[config.mk]
export PLATFORM = asap7
export DESIGN_NAME = usb_rx_packet_ctrl_flat
export DESIGN_NICKNAME = d
export VERILOG_FILES = /design/src/rtl/usb_rx_pkg.sv /design/src/rtl/usb_rx_packet_ctrl_if.sv /design/src/rtl/usb_pid_check.sv /design/src/rtl/usb_rx_packet_ctrl.sv /design/src/flat_wrapper.sv
export SDC_FILE = /design/constraint.sdc
export NUM_CORES = 1
export LEC_CHECK = 0
export BUFFER_PORTS_ARGS = -buffer_cell BUFx2_ASAP7_75t_R
export CORE_MARGIN = 3
export CORE_UTILIZATION = 47
export CORNER = BC
export CTS_CLUSTER_SIZE = 24
export DETAILED_ROUTE_END_ITERATION = 8
export GPL_ROUTABILITY_DRIVEN = 0
export MAX_ROUTING_LAYER = M5
export PLACE_DENSITY_LB_ADDON = 0.05
export SETUP_SLACK_MARGIN = 30.0
export SLEW_MARGIN = 20
export SYNTH_ARGS = -nofsm -noshare
export SYNTH_HDL_FRONTEND = slang
export SYNTH_SLANG_ARGS = --single-unit
[constraint.sdc]
# times in ps, capacitances in fF
create_clock -name clk -period 500 [get_ports clk]
set_input_delay 0 -clock clk [delete_from_list [all_inputs] [get_ports clk]]
set_output_delay 0 -clock clk [all_outputs]
set_load 1 [all_outputs]
[src/rtl/usb_rx_pkg.sv]
// Shared types for the USB RX packet read controller.
package usb_rx_pkg;

    typedef enum logic [2:0] {
        StIdle,
        StFill,
        StStream,
        StFlush,
        StDone
    } rx_state_t;

    typedef logic [1:0] err_code_t;

    localparam err_code_t ERR_NONE = 2'd0;
    localparam err_code_t ERR_PID  = 2'd1;
    localparam err_code_t ERR_LINE = 2'd2;
    localparam err_code_t ERR_OVF  = 2'd3;

endpackage

[src/rtl/usb_rx_packet_ctrl_if.sv]
// FIFO-side, consumer-side and status signals of the RX packet controller.
interface usb_rx_packet_ctrl_if #(
    parameter int unsigned MAX_BYTES = 64
) ();
    import usb_rx_pkg::*;

    localparam int unsigned CNT_W = $clog2(MAX_BYTES + 1);

    logic [7:0]       r_data;
    logic             empty;
    logic             rcving;
    logic             r_error;
    logic             r_enable;
    logic [7:0]       out_data;
    logic             out_valid;
    logic             out_last;
    logic             out_ready;
    logic             pkt_done;
    logic             pkt_err;
    err_code_t        err_code;
    logic [3:0]       pid;
    logic [CNT_W-1:0] byte_count;

    modport master (
        input  r_data, empty, rcving, r_error, out_ready,
        output r_enable, out_data, out_valid, out_last,
               pkt_done, pkt_err, err_code, pid, byte_count
    );

    modport slave (
        output r_data, empty, rcving, r_error, out_ready,
        input  r_enable, out_data, out_valid, out_last,
               pkt_done, pkt_err, err_code, pid, byte_count
    );

endinterface

[src/rtl/usb_pid_check.sv]
// A PID byte is valid when its upper nibble is the complement of its lower nibble.
module usb_pid_check (
    input  logic [7:0] pid_byte,
    output logic       pid_ok
);

    assign pid_ok = (pid_byte[7:4] == ~pid_byte[3:0]);

endmodule

[src/rtl/usb_rx_packet_ctrl.sv]
// Drains the receiver FIFO packet by packet: PID check, byte streaming with end marker,
// and per-packet status.
module usb_rx_packet_ctrl
    import usb_rx_pkg::*;
#(
    parameter int unsigned MAX_BYTES = 64
) (
    input logic                  clk,
    input logic                  n_rst,
    usb_rx_packet_ctrl_if.master bus
);

    localparam int unsigned     CNT_W   = $clog2(MAX_BYTES + 1);
    localparam logic [CNT_W-1:0] CNT_MAX = CNT_W'(MAX_BYTES);

    rx_state_t        state_q, state_d;
    logic [7:0]       hold_q, hold_d;
    logic [3:0]       pid_q, pid_d;
    err_code_t        err_q, err_d;
    logic [CNT_W-1:0] cnt_q, cnt_d;
    logic             done_q, done_err_q;

    logic pid_ok;
    logic at_max;
    logic r_enable, out_valid, out_last;

    usb_pid_check u_pid_check (
        .pid_byte (bus.r_data),
        .pid_ok   (pid_ok)
    );

    assign at_max = (cnt_q == CNT_MAX);

    always_comb begin
        state_d   = state_q;
        hold_d    = hold_q;
        pid_d     = pid_q;
        err_d     = err_q;
        cnt_d     = cnt_q;
        r_enable  = 1'b0;
        out_valid = 1'b0;
        out_last  = 1'b0;

        case (state_q)
            StIdle: begin
                if (!bus.empty) begin
                    r_enable = 1'b1;
                    pid_d    = bus.r_data[3:0];
                    cnt_d    = '0;
                    if (pid_ok) begin
                        err_d   = ERR_NONE;
                        state_d = StFill;
                    end else begin
                        err_d   = ERR_PID;
                        state_d = StFlush;
                    end
                end
            end
            StFill: begin
                if (bus.r_error) begin
                    err_d   = ERR_LINE;
                    state_d = StFlush;
                end else if (!bus.empty) begin
                    if (at_max) begin
                        err_d   = ERR_OVF;
                        state_d = StFlush;
                    end else begin
                        r_enable = 1'b1;
                        hold_d   = bus.r_data;
                        cnt_d    = cnt_q + CNT_W'(1);
                        state_d  = StStream;
                    end
                end else if (!bus.rcving) begin
                    state_d = StDone;
                end
            end
            StStream: begin
                if (bus.r_error) begin
                    err_d   = ERR_LINE;
                    state_d = StFlush;
                end else if (!bus.empty && at_max) begin
                    // Another byte behind a full count: drop the held byte, never present it.
                    err_d   = ERR_OVF;
                    state_d = StFlush;
                end else begin
                    out_valid = !bus.empty || !bus.rcving;
                    out_last  = bus.empty && !bus.rcving;
                    if (out_valid && bus.out_ready) begin
                        if (out_last) begin
                            state_d = StDone;
                        end else begin
                            r_enable = 1'b1;
                            hold_d   = bus.r_data;
                            cnt_d    = cnt_q + CNT_W'(1);
                        end
                    end
                end
            end
            StFlush: begin
                r_enable = !bus.empty;
                if (bus.empty && !bus.rcving) begin
                    state_d = StDone;
                end
            end
            StDone: begin
                state_d = StIdle;
            end
            default: begin
                state_d = StIdle;
            end
        endcase
    end

    always_ff @(posedge clk) begin
        if (!n_rst) begin
            state_q    <= StIdle;
            hold_q     <= '0;
            pid_q      <= '0;
            err_q      <= ERR_NONE;
            cnt_q      <= '0;
            done_q     <= 1'b0;
            done_err_q <= 1'b0;
        end else begin
            state_q    <= state_d;
            hold_q     <= hold_d;
            pid_q      <= pid_d;
            err_q      <= err_d;
            cnt_q      <= cnt_d;
            done_q     <= (state_d == StDone);
            done_err_q <= (state_d == StDone) && (err_d != ERR_NONE);
        end
    end

    // Gate the combinational strobes so nothing is popped or offered while held in reset.
    assign bus.r_enable   = r_enable & n_rst;
    assign bus.out_valid  = out_valid & n_rst;
    assign bus.out_last   = out_last & n_rst;
    assign bus.out_data   = hold_q;
    assign bus.pkt_done   = done_q;
    assign bus.pkt_err    = done_err_q;
    assign bus.err_code   = err_q;
    assign bus.pid        = pid_q;
    assign bus.byte_count = cnt_q;

endmodule

[src/flat_wrapper.sv]
// flat-port wrapper written by rule: the top's interface ports become plain ports
module usb_rx_packet_ctrl_flat import usb_rx_pkg::*;
#(
    parameter int unsigned MAX_BYTES = 64
)
  (clk, n_rst, bus_r_data, bus_empty, bus_rcving, bus_r_error, bus_out_ready, bus_r_enable, bus_out_data, bus_out_valid, bus_out_last, bus_pkt_done, bus_pkt_err, bus_err_code, bus_pid, bus_byte_count);
  usb_rx_packet_ctrl_if #(.MAX_BYTES(MAX_BYTES)) bus_i ();
  input logic clk;
  input logic n_rst;
  input wire logic [$bits(bus_i.r_data)-1:0] bus_r_data;
  input wire logic [$bits(bus_i.empty)-1:0] bus_empty;
  input wire logic [$bits(bus_i.rcving)-1:0] bus_rcving;
  input wire logic [$bits(bus_i.r_error)-1:0] bus_r_error;
  input wire logic [$bits(bus_i.out_ready)-1:0] bus_out_ready;
  output wire logic [$bits(bus_i.r_enable)-1:0] bus_r_enable;
  output wire logic [$bits(bus_i.out_data)-1:0] bus_out_data;
  output wire logic [$bits(bus_i.out_valid)-1:0] bus_out_valid;
  output wire logic [$bits(bus_i.out_last)-1:0] bus_out_last;
  output wire logic [$bits(bus_i.pkt_done)-1:0] bus_pkt_done;
  output wire logic [$bits(bus_i.pkt_err)-1:0] bus_pkt_err;
  output wire logic [$bits(bus_i.err_code)-1:0] bus_err_code;
  output wire logic [$bits(bus_i.pid)-1:0] bus_pid;
  output wire logic [$bits(bus_i.byte_count)-1:0] bus_byte_count;
  assign bus_i.r_data = bus_r_data;
  assign bus_i.empty = bus_empty;
  assign bus_i.rcving = bus_rcving;
  assign bus_i.r_error = bus_r_error;
  assign bus_i.out_ready = bus_out_ready;
  assign bus_r_enable = bus_i.r_enable;
  assign bus_out_data = bus_i.out_data;
  assign bus_out_valid = bus_i.out_valid;
  assign bus_out_last = bus_i.out_last;
  assign bus_pkt_done = bus_i.pkt_done;
  assign bus_pkt_err = bus_i.pkt_err;
  assign bus_err_code = bus_i.err_code;
  assign bus_pid = bus_i.pid;
  assign bus_byte_count = bus_i.byte_count;
  usb_rx_packet_ctrl #(.MAX_BYTES(MAX_BYTES)) u_core (.clk(clk), .n_rst(n_rst), .bus(bus_i));
endmodule
# Yosys cells after proc, flatten, opt, wreduce, memory -nomap -nowiden
# Index checks and enable logic that the tools add are counted.
# totals
reg_bits,26
in_bits,14
# op_classes
n_addsub,1
eq_ne,14
muxes,51
n_bitwise,5
reduce_logical,14
# op_table
operator,n
2-to-1 mux 7 bit,8
2-to-1 mux 8 bit,7
2-to-1 mux 3 bit,8
one-hot mux 7 bit (3 select lines),1
2-to-1 mux 1 bit,16
one-hot mux 8 bit (2 select lines),1
2-to-1 mux 2 bit,7
"inequality test 2 bit, second input constant",7
one-hot mux 3 bit (4 select lines),1
AND reduction 9 bit,1
AND reduction 8 bit,1
"adder 7 x 1 -> 7 bit, second input constant",1
"== test 7 bit, second input constant",1
"== test 3 x 2 -> 1 bit, second input constant",2
one-hot mux 2 bit (3 select lines),1
== test 4 bit,1
logical AND 1 bit,4
NOT 4 bit,1
one-hot mux 1 bit (4 select lines),1
nonzero test 2 bit,2
bitwise AND 1 bit,3
"== test 3 x 1 -> 1 bit, second input constant",1
"== test 3 bit, second input constant",1
logical NOT 3 bit,1
other kinds (6),7

# Longest topological paths before layout
# Gate-level depths: netlist of the first run.
# depth
ltp_word,9
ltp_mapped,7
ltp_nobuf,5

# Cells and area by module
# Synthesis of the first run repeated with hierarchy kept, for this count alone.
# unflattened
cells_unflattened,186
area_unflattened_um2,22.322
# by_module_without_submodules
mod,instances,cells_each,area_per_inst_um2,seq_area_each_um2
usb_rx_packet_ctrl,1,181,21.506,7.290
usb_pid_check,1,5,0.816,0.000

# Worst setup path before layout of the first run
# No wires, ideal clock.
# synth_timing
path_kind,reg-to-reg
start,"register u_core.cnt_q[0], in the netlist u_core.bus.byte_count[0]"
end,"register u_core.hold_q[0], in the netlist u_core.bus.out_data[0]"
t_arrival_ps,169.1
t_required_ps,489.9
slack_ps,320.8
path_stages_with_launch,7
n_path_buf,1
synth_period_minus_slack_ps,179.2
path_cell_list,DFFHQNx1 -> AND3x1 -> AND4x2 -> NOR2x2 -> BUFx6f -> AO21x1 -> OA211x2
# synth_between
elab_chain_len,4
elab_cells_between_ends,5
cone_classes,eq/ne (3); reduce/logical (2)
# synth_rtl
element,line_no,source
from (decl),usb_rx_packet_ctrl.sv:20,"logic [CNT_W-1:0] cnt_q, cnt_d;"
from (signal assigned),usb_rx_packet_ctrl.sv:128,cnt_q <= cnt_d;
== test 7 bit (*),usb_rx_packet_ctrl.sv:32,assign at_max = (cnt_q == CNT_MAX);
logical AND 1 bit,usb_rx_packet_ctrl.sv:81,end else if (!bus.empty && at_max) begin
inequality test 2 bit (no source line),-,
AND reduction 8 bit (no source line) (*),-,
to (signal assigned),usb_rx_packet_ctrl.sv:125,hold_q <= hold_d;
to (decl),usb_rx_packet_ctrl.sv:17,"logic [7:0] hold_q, hold_d;"
# Every way passes the cells marked *; elsewhere a longest branch is shown, timed or not.
# A chain may end at the register's enable or synchronous reset.

# Worst setup path in the final report of the first run
# layout_timing
start,"register u_core.cnt_q[0], in the netlist u_core.bus.byte_count[0]"
end,output bus_r_enable
# layout_between
elab_chain_len,6
elab_cells_between_ends,9
cone_classes,eq/ne (1); mux (6); bitwise (1); reduce/logical (1)
# layout_rtl
element,line_no,source
== test 7 bit (*),usb_rx_packet_ctrl.sv:32,
2-to-1 mux 1 bit or logical AND 1 bit (tied branches),"usb_rx_packet_ctrl.sv:64, usb_rx_packet_ctrl.sv:81",
"2-to-1 mux 1 bit, on equally long branches","usb_rx_packet_ctrl.sv:63, usb_rx_packet_ctrl.sv:81",
"2-to-1 mux 1 bit, on equally long branches","usb_rx_packet_ctrl.sv:60, usb_rx_packet_ctrl.sv:78",
one-hot mux 1 bit (4 select lines) (*),usb_rx_packet_ctrl.sv:44,case (state_q)
bitwise AND 1 bit (*),usb_rx_packet_ctrl.sv:135,assign bus.r_enable = r_enable & n_rst;
to (decl),flat_wrapper.sv:15,output wire logic [$bits(bus_i.r_enable)-1:0] bus_r_enable;
# Marks and branches as above.

==> run metrics, run 1 <==
I/O pin count=40; Pins Over Slew Limit=0; Top delay family on crit path=simple AND/OR/NAND/NOR gates; CTS HTree Levels=1; share of layout cells above drive strength 1=0.4684; M2 Wirelength=roughly 190 um; via/cell ratio=6.495; CTS resizes=0; R2R depth=5; CP endpoint kind=primary output; M3 routed WL=roughly 260 um; CTS Root Cell=BUFx2; worst slew pin tran=just over 90 ps; syn_area_per_cell=roughly 0.12 sq um; Synth Register Bits=25; Netlist cell types=29; Yosys top cell area share=0.3336; maximum clock frequency=approximately 4300 MHz; post-synthesis cell count=between 150 and 200; Critical R2R Capture=u_core.bus.out_data[4]; # nets final=approximately 250; residual DRC count=0; Chip Width=around 13 um; Total GRT Usage=0.05197; Hold WC Path Type=primary input to flip-flop; critical path required time=500 ps; antenna cells=0; Setup violations, final=0; DR iter-0 viols=46; relative slew slack=0.7097; number of max-cap violations=0; reg2reg start=u_core.state_q[0]; crit path from=u_core.bus.byte_count[0]; Seq/Total Area, Yosys=0.3336; final hold viol count=0; Finished Core Util=0.6170; status=completed; Crit Path Category=flip-flop to primary output; via count=1851; antenna viol nets, final=0; Worst setup SP type=flip-flop; leading area contributor after synthesis=DFFHQNx1; Max stage delay on crit path=between 50 and 60 ps; largest net degree at the start of global routing=34; Synth area leaders=DFFHQNx1, OA211x2, INVx1; critical path's slowest cell=DFFHQNx1; I/O Buffers=39; area of the core=about 44 sq um; mapped cell area=~22 sq um; fin crit period=about 230 ps; # rows=24; CP Cell Sequence=AND3x1, AND4x2, NOR2x2, OA21x2, OA211x2, BUFx2; CTS tree=built; Leak=between 15 and 20 nW; CTS sink cnt=25; Initial Utilization=0.4997; crit-path max FO=12; TritonCTS Buffers=3; Synthesis Warnings=1; final wirelength=roughly 550 um; CP bufs+invs=1; FF-to-FF setup slack=around 270 ps; Worst Setup EP=bus_r_enable; later-pin clock latency in the skew report=between 30 and 40 ps; TNS Setup=0 ps; hold buffers post-CTS=21; worst-case clock skew=just under 5 ps; vias in the first global route=~1700; first-pass GRT wire length=around 860 um; Area growth syn-to-layout=23.48%; RSZ-0062 raised after global routing=false; grt ovf=0; WHS Path Cells=3; Final period util=0.4664; Worst EP arrival=233 ps; chip height=approximately 13 um; P per Cell Area=8305 nW/um^2; M4 WL=around 65 um; Avg WL per Cell=a little under 2 um; Peak supply drop=1890 uV; post-CTS repair timing setup buffer count=0; die area=~160 sq um; CTS Buffer Depth=2; critical path depth=6; Syn Nets=198; DPL Wire Length=420.1 um; Clock transition at path regs=~36 ps; DRT Pass-1 Iters=3
==> worst reg2reg max path: cells and delay by family, from the launching register on <==
family | cells | stage delay [ps]
AO/OA/AOI/OAI | 2 | 77
AND/OR/NAND/NOR | 2 | 63
flip-flops | 1 | 67
buffers and inverters | 1 | 16
==> power by group <==
group          switching [mW]  internal (mW)
combinational          0.0416         0.0509
sequential            0.00802         0.0863
clock                  0.0269         0.0104
total                  0.0765          0.148
==> stage by stage <==
stage | instances | hold slack, ps | area, sq um | total power, mW | setup WS (ps)
detailed placement | 260 | 25.16 | 25.12 | 0.1861 | 272.7
CTS | 285 | 0.3945 | 26.99 | 0.2251 | 264.2
global placement | 260 | 24.70 | 25.12 | 0.1857 | 275.5
global route | 285 | 0.4069 | 26.99 | 0.2317 | 256.4
floorplan | 184 | 11.08 | 21.86 | 0.1730 | 320.8
finish | 285 | 1.290 | 26.99 | 0.2241 | 266.8
==> cells by family (layout without fill, tap and decap cells) <==
family	count (synthesis)	count (layout)	synth area share
AND/OR/NAND/NOR	60	60	0.2508
buffers and inverters	41	94	0.1074
AO/OA/AOI/OAI	53	53	0.2715
flip-flops	25	25	0.3336
XOR/XNOR	5	5	0.03669
==> registers in the layout, indices dropped and copies added, names as in the netlist <==
register and count:
u_core.bus.pid 4, u_core.state_q 2, u_core.bus.pkt_done 1, u_core.bus.byte_count 7, u_core.bus.pkt_err 1, u_core.bus.err_code 2
u_core.bus.out_data 8
==> synthesized netlist by cell type <==
library cell / n
AOI211x1: 1
BUFx4f: 1
NOR2x2: 1
INVx1: 28
OA211x2: 15
OR4x1: 2
DFFHQNx1: 25
OR3x1: 12
AOI221x1: 1
NOR2x1: 5
OA221x2: 1
AO32x1: 8
AND5x1: 1
BUFx6f: 1
AO21x1: 13
XOR2x2: 5
BUFx3: 4
AND2x2: 12
AND3x1: 10
NAND2x1: 9
INVx4: 1
OAI21x1: 3
INVx2: 1
AOI21x1: 2
BUFx2: 5
OR2x2: 1
AND4x2: 1
AND4x1: 6
OA21x2: 9
==> cells in the final DEF (no fill, tap or decap) <==
cell type,instances
OR2x2,1
OR3x1,12
BUFx2,63
AOI21x1,2
AND4x2,1
INVx6,1
NAND2x1,9
XOR2x2,5
INVx2,1
NOR2x1,5
OAI21x1,3
DFFHQNx1,25
OA211x2,15
AOI221x1,1
OA21x2,9
OA221x2,1
AND5x1,1
OR4x1,2
AOI211x1,1
AND2x2,12
INVx1,28
AND4x1,6
NOR2x2,1
AO32x1,8
AND3x1,10
AO21x1,13
INVx4,1
==> how the worst min path moves through the flow <==
stage	to	from	slack (ps)
3_3_place_gp	u_core.bus.out_data[6]	bus_r_data[6]	25
6_report	u_core.state_q[0]	bus_r_error	1
4_1_cts	u_core.state_q[0]	bus_r_error	0.4
3_5_place_dp	u_core.bus.out_data[6]	bus_r_data[6]	25
5_1_grt	u_core.state_q[0]	bus_r_error	0.4
2_1_floorplan	u_core.bus.out_data[0]	bus_r_data[0]	11
==> routing by layer <==
layer	track usage	part of all wire
M7	-	0
M6	-	0
M5	0.01425	0.056
M4	0.02246	0.12
M3	0.07888	0.48
M2	0.07878	0.34
==> layout make-up <==
type                    instances  area, sq um
flip-flops and latches         25        7.290
clock inverters                 1       0.1166
repair buffers                 60        4.374
well taps                      48        1.400
clock buffers                   3       0.2187
fillers                       259        16.75
inverters                      30        1.371
multi-input cells             118        12.22
Note: power is estimated with default switching activity, not from simulation.
==> run 2: changes to the inputs <==
ABC_AREA = 1   (was default)
clock period = 230 ps   (was 500 ps; I/O delays follow)
==> run metrics, run 2 <==
Initial Utilization=0.5031 (was 0.4997); commonest non-fill, non-tap cell in the layout=BUFx2 (unchanged); Placed Cells=298 (was 260); crit-path max FO=5 (was 12); maximum clock frequency=5107 MHz; leading area contributor after synthesis=DFFHQNx1 (unchanged); DPL Wire Length=458.8 um (was 420.1 um); reg2reg start=u_core.bus.byte_count[3] (was u_core.state_q[0]); XOR/XNOR Fraction of Synth Area=0.03657 (was 0.03669); Synth Register Bits=25 (unchanged); most common cell in the netlist=INVx1 (unchanged); via count=1898 (was 1851); worst slew pin tran=111.0 ps (was 92.89 ps); Chip Width=13.48 um (was 12.82 um); simple-gate area share of the yosys netlist=0.3097 (was 0.2508); number of max-cap violations=0 (unchanged); Clock transition at path regs=37 ps (was 36 ps); Pins Over Slew Limit=0 (unchanged); I/O Buffers=39 (unchanged); Worst setup SP type=flip-flop (unchanged); Peak supply drop=4326 uV (was 1890 uV); Yosys top cell area share=0.2770 (was 0.3336); hold worst-path end=u_core.bus.pid[0] (was u_core.state_q[0]); FF-to-FF setup slack=36 ps (was 268 ps); die area=181.8 sq um (was 164.3 sq um); fin crit period=between 150 and 200 ps; Adder-Cell Fraction of Synth Area=0 (unchanged); Cell Count, Final, Fillers Out=342 (was 285); grt ovf=0 (unchanged); vias in the first global route=1826 (was 1733); worst hold margin=1.737 ps (was 1.290 ps); antenna cells=0 (unchanged); Setup violations, final=0 (unchanged); area of the core=52.31 sq um (was 43.74 sq um); P per Cell Area=19340 nW/um^2 (was 8305 nW/um^2); Crit Path Category=flip-flop to primary output (unchanged); residual DRC count=0 (unchanged); hold_sp=n_rst (was bus_r_error); Netlist cell types=26 (was 29); Worst EP arrival=196 ps (was 233 ps); share of layout cells above drive strength 1=0.4552 (was 0.4684); Total GRT Usage=0.05037 (was 0.05197); # rows=26 (was 24); Final period util=0.8514; async set or reset register ratio after synthesis=0 (unchanged); most frequent cells in the layout=BUFx2, INVx1, AOI21x1 (was BUFx2, INVx1, DFFHQNx1); Primary FF master, synth=DFFHQNx1 (unchanged); post-synthesis compound-gate area fraction=0.2753 (was 0.2715); CTS Buffer Depth=2 (unchanged); status=completed (unchanged); Largest register FFs=8 (unchanged); first-pass GRT wire length=916 um (was 858 um); CTS Root Cell=BUFx2 (unchanged); later-pin clock latency in the skew report=40 ps (about the same); CTS tree=built (unchanged); I/O pin count=40 (unchanged); CTS HTree Levels=1 (unchanged); relative slew slack=0.6532 (was 0.7097); WHS Path Cells=4 (was 3); via/cell ratio=5.550 (was 6.495); Seq/Total Area, Yosys=0.2770 (was 0.3336); Critical R2R Capture=u_core.bus.out_data[1] (was u_core.bus.out_data[4]); worst-case clock skew=3.707 ps (was 4.857 ps); Hold WC Path Type=primary input to flip-flop (unchanged); mapped cell area=26.32 sq um (was 21.86 sq um); Finished Core Util=0.6494 (was 0.6170); Synthesis Warnings=1 (unchanged); final hold viol count=0 (unchanged); syn_area_per_cell=0.1247 sq um (was 0.1188 sq um); chip height=13.48 um (was 12.82 um); CTS sink cnt=25 (unchanged); R2R depth=8 (was 5); Area growth syn-to-layout=29.09% (was 23.48%); Avg WL per Cell=1.681 um (was 1.926 um); RSZ-0062 raised after global routing=true (was false); post-synthesis cell count=211 (was 184); combinational family with the most area after synthesis=simple AND/OR/NAND/NOR gates (was compound AO/OA/AOI/OAI gates); final wirelength=575 um (was 549 um); largest net degree at the start of global routing=17 (was 34); critical path required time=230 ps (was 500 ps); DR iter-0 viols=21 (was 46); TritonCTS Buffers=3 (unchanged); commonest cells in the netlist=INVx1, AOI21x1, DFFHQNx1, NOR2x1 (was INVx1, DFFHQNx1, OA211x2, AO21x1); antenna viol nets, final=0 (unchanged); CP endpoint kind=primary output (unchanged); DRT Pass-1 Iters=2 (was 3); TNS Setup=0 ps (unchanged); Syn Nets=225 (was 198); # nets final=305 (was 252); Leak=21.72 nW (was 17.19 nW); Synth area leaders=DFFHQNx1, AOI21x1, OAI21x1 (was DFFHQNx1, OA211x2, INVx1)
[run 2: changes by cell type in the layout (fill, tap and decap cells not counted), sizes merged, moves of 6 or more]
cell | previous run | this run
BUF | 63 | 87
OA211 | 15 | 1
AO21 | 13 | 3
NAND2 | 9 | 24
NAND3 | 0 | 13
AND2 | 12 | 6
AND4 | 7 | 1
AO32 | 8 | 0
AOI21 | 2 | 28
NOR2 | 6 | 23
AND3 | 10 | 3
OAI21 | 3 | 20
OR3 | 12 | 0
[run 2: layout make-up]
cell class              instances  area, sq um
clock buffers                   3       0.2187
clock inverters                 1       0.1166
fillers                       306        18.34
inverters                      35        1.648
multi-input cells             142        16.55
flip-flops and latches         25        7.348
well taps                      52        1.516
repair buffers                 84        6.576
[run 2: cell families (layout without fill, tap and decap cells)]
logic type / count (synthesis) / after routing
AND/OR/NAND/NOR: 72 / 72
XOR/XNOR: 6 / 6
buffers and inverters: 44 / 123
flip-flops: 25 / 25
AO/OA/AOI/OAI: 64 / 64
[run 2: worst max-delay path by stage]
| stage | end | depth (start not counted) | start | slack, ps |
|---|---|---|---|---|
| after floorplan | u_core.bus.byte_count[6] | 8 | u_core.state_q[1] | 37 |
| after global routing | bus_r_enable | 7 | u_core.bus.byte_count[2] | 27 |
| after detailed placement | u_core.bus.byte_count[6] | 8 | u_core.state_q[1] | 26 |
| final | bus_r_enable | 7 | u_core.bus.pkt_done | 34 |
| after global placement | u_core.bus.byte_count[6] | 7 | u_core.bus.pkt_done | 27 |
| after CTS | bus_r_enable | 8 | u_core.bus.byte_count[2] | 30 |
[run 2: critical path, cell delays in order, from the launching register on]
cell and delay [ps]:
DFFHQNx2 61, INVx3 13, NOR2x1 12, NAND2x1 11, OA21x2 17, AO21x1 15
AOI21x1 8, BUFx3 17
[run 2: what timing repair did]
action,in CTS,in global routing
pin swaps,2,5
setup buffers,5,12
hold endpoints to repair,17,0
hold buffers,23,0
gates cloned,0,0
endpoints found under the setup margin,9,11
resized for setup,5,2
[run 2: report_power, final]
part | switching (mW) | internal (mW) | leakage, nW | total (mW)
registers | 0.0114 | 0.201 | 4.25 | 0.212
logic | 0.221 | 0.141 | 17.2 | 0.362
clock network | 0.0599 | 0.0227 | 0.228 | 0.0826
total | 0.292 | 0.365 | 21.7 | 0.657
[run 2: through the flow]
| step | total power, mW | setup WS [ps] | cell area, sq um |
|---|---|---|---|
| finish | 0.6570 | 34.19 | 33.97 |
| global route | 0.6826 | 26.85 | 33.97 |
| CTS | 0.6335 | 30.04 | 32.72 |
| detailed placement | 0.5406 | 25.65 | 30.09 |
| global placement | 0.5401 | 26.74 | 30.09 |
| floorplan | 0.4955 | 37.05 | 26.32 |
[run 2: routing by layer]
layer / global-route usage / vias to the layer above / wire length [um]
M4: 0.01923 / 28 / 51
M3: 0.07590 / 70 / 266
M5: 0.01442 / 0 / 33
M6: - / 0 / 0
M2: 0.07881 / 971 / 223
M1: - / 829 / -
M7: - / - / 0
==> run 3: changes to the inputs <==
CELL_PAD_IN_SITES_DETAIL_PLACEMENT = 2   (was default)
CELL_PAD_IN_SITES_GLOBAL_PLACEMENT = 2   (was default)
CORE_UTILIZATION = 35   (was 47)
==> run metrics, run 3 (synthesis results as in run 2) <==
Worst setup SP type=flip-flop (unchanged); Setup violations, final=0 (unchanged); worst hold margin=1.893 ps (was 1.737 ps); critical path required time=230 ps (about the same); Pwr Total=0.6922 mW (was 0.6570 mW); # nets final=307 (was 305); Avg WL per Cell=1.989 um (was 1.681 um); area of the core=72.32 sq um (was 52.31 sq um); Peak supply drop=3543 uV (was 4326 uV); number of max-cap violations=0 (unchanged); Fillers=508 (was 306); TritonCTS Buffers=3 (unchanged); Hold WC Path Type=primary input to flip-flop (unchanged); antenna viol nets, final=0 (unchanged); # rows=31 (was 26); crit-path max FO=5 (unchanged); DR iter-0 viols=25 (was 21); area of the multi-input gates=16.55 sq um (unchanged); Finished Core Util=0.4802 (was 0.6494); Area growth syn-to-layout=31.97% (was 29.09%); TNS Setup=0 ps (unchanged); CTS tree=built (unchanged); CTS Root Cell=BUFx2 (unchanged); Crit Path Category=flip-flop to primary output (unchanged); CP endpoint kind=primary output (unchanged); later-pin clock latency in the skew report=39 ps (was 40 ps); relative slew slack=0.6655 (was 0.6532); RSZ-0062 raised after global routing=true (unchanged); DPL Wire Length=548.9 um (was 458.8 um); Final period util=0.8592 (was 0.8514); die area=215.2 sq um (was 181.8 sq um); worst slew pin tran=107.1 ps (was 111.0 ps); Reg area=7.348 sq um (unchanged); Worst EP arrival=198 ps (was 196 ps); Chip Width=14.67 um (was 13.48 um); FF-to-FF setup slack=38 ps (was 36 ps); DRT Pass-1 Iters=2 (unchanged); I/O pin count=40 (unchanged); via/cell ratio=5.613 (was 5.550); critical path's slowest cell=DFFHQNx2 (unchanged); first-pass GRT wire length=1085 um (was 916 um); I/O Buffers=39 (unchanged); Largest register FFs=8 (unchanged); CTS HTree Levels=1 (unchanged); Top delay family on crit path=flip-flops (unchanged); most frequent cells in the layout=BUFx2, INVx1, AOI21x1 (unchanged); largest net degree at the start of global routing=15 (was 17); P per Cell Area=19930 nW/um^2 (was 19340 nW/um^2); status=completed (unchanged); fin crit period=197.6 ps (was 195.8 ps); final wirelength=704 um (was 575 um); Max stage delay on crit path=60 ps (was 61 ps); CTS Buffer Depth=2 (unchanged); grt ovf=0 (unchanged); antenna cells=0 (unchanged); CTS sink cnt=25 (unchanged); chip height=14.67 um (was 13.48 um); vias in the first global route=2086 (was 1826); Total GRT Usage=0.05168 (was 0.05037); share of layout cells above drive strength 1=0.4589 (was 0.4552); Pins Over Slew Limit=0 (unchanged); CP bufs+invs=3 (was 2); final hold viol count=0 (unchanged); worst-case clock skew=3.829 ps (was 3.707 ps); DP Area=30.56 sq um (was 30.09 sq um); Initial Utilization=0.3639 (was 0.5031); commonest non-fill, non-tap cell in the layout=BUFx2 (unchanged); fin area=34.73 sq um (was 33.97 sq um); via count=1987 (was 1898); CP Cell Sequence=INVx3, NOR3x1, BUFx3, NAND2x1, AO21x1, AOI21x1, BUFx2 (was INVx3, NOR2x1, NAND2x1, OA21x2, AO21x1, AOI21x1, BUFx3); Clock transition at path regs=33 ps (was 37 ps); Leak=22.40 nW (was 21.72 nW); maximum clock frequency=5061 MHz (was 5107 MHz); residual DRC count=0 (unchanged)
## run 3: layout make-up
cell class	instances	share of cell area
Sequential cell	25	0.2116
Timing Repair Buffer	86	0.1994
Multi-Input combinational cell	142	0.4765
Clock buffer	4	0.01301
Tap cell	62	0.05206
Inverter	35	0.04744
## run 3: worst paths after layout
kind | startpoint | to | cells after the start
min reg2reg | u_core.bus.out_data[4] | u_core.bus.out_data[4] | 3
max reg2reg | u_core.state_q[0] | u_core.bus.byte_count[0] | 7
max | u_core.bus.pkt_done | bus_r_enable | 7
min | bus_out_ready | u_core.state_q[1] | 5
## run 3: power by group
| part | total (mW) | internal (mW) | switching (mW) |
|---|---|---|---|
| clock | 0.103 | 0.0476 | 0.0553 |
| combinational | 0.375 | 0.149 | 0.226 |
| sequential | 0.215 | 0.201 | 0.0136 |
## run 3: tightest hold or removal path, delay by kind of cell
family	cells	cell delay (ps)
buffers and inverters	1	11
AOI/OAI and AO/OA	2	15
and+or+nand+nor	2	26
## run 3: per-stage QoR
step           setup slack, ps  instances
3_5_place_dp             22.55        310
2_1_floorplan            37.05        211
5_1_grt                  23.79        354
6_report                 32.39        354
4_1_cts                  30.35        345
3_3_place_gp             25.73        310
## run 3: per-layer routing
| metal | GRT usage | wire length (um) | up-vias |
|---|---|---|---|
| M1 | - | - | 832 |
| M2 | 0.07254 | 260 | 1067 |
| M3 | 0.08691 | 361 | 61 |
| M4 | 0.02305 | 61 | 27 |
| M5 | 0.008997 | 21 | 0 |
| M6 | - | 0 | 0 |
| M7 | - | 0 | - |
## run 3: timing repair
| action | 4_1_cts | 5_1_grt |
|---|---|---|
| hold buffers | 22 | 0 |
| setup buffers | 9 | 9 |
| cloned | 0 | 0 |
| hold endpoints to repair | 17 | 0 |
| gates resized for setup | 6 | 4 |
| setup endpoints to repair | 9 | 16 |
| pin swaps | 4 | 6 |
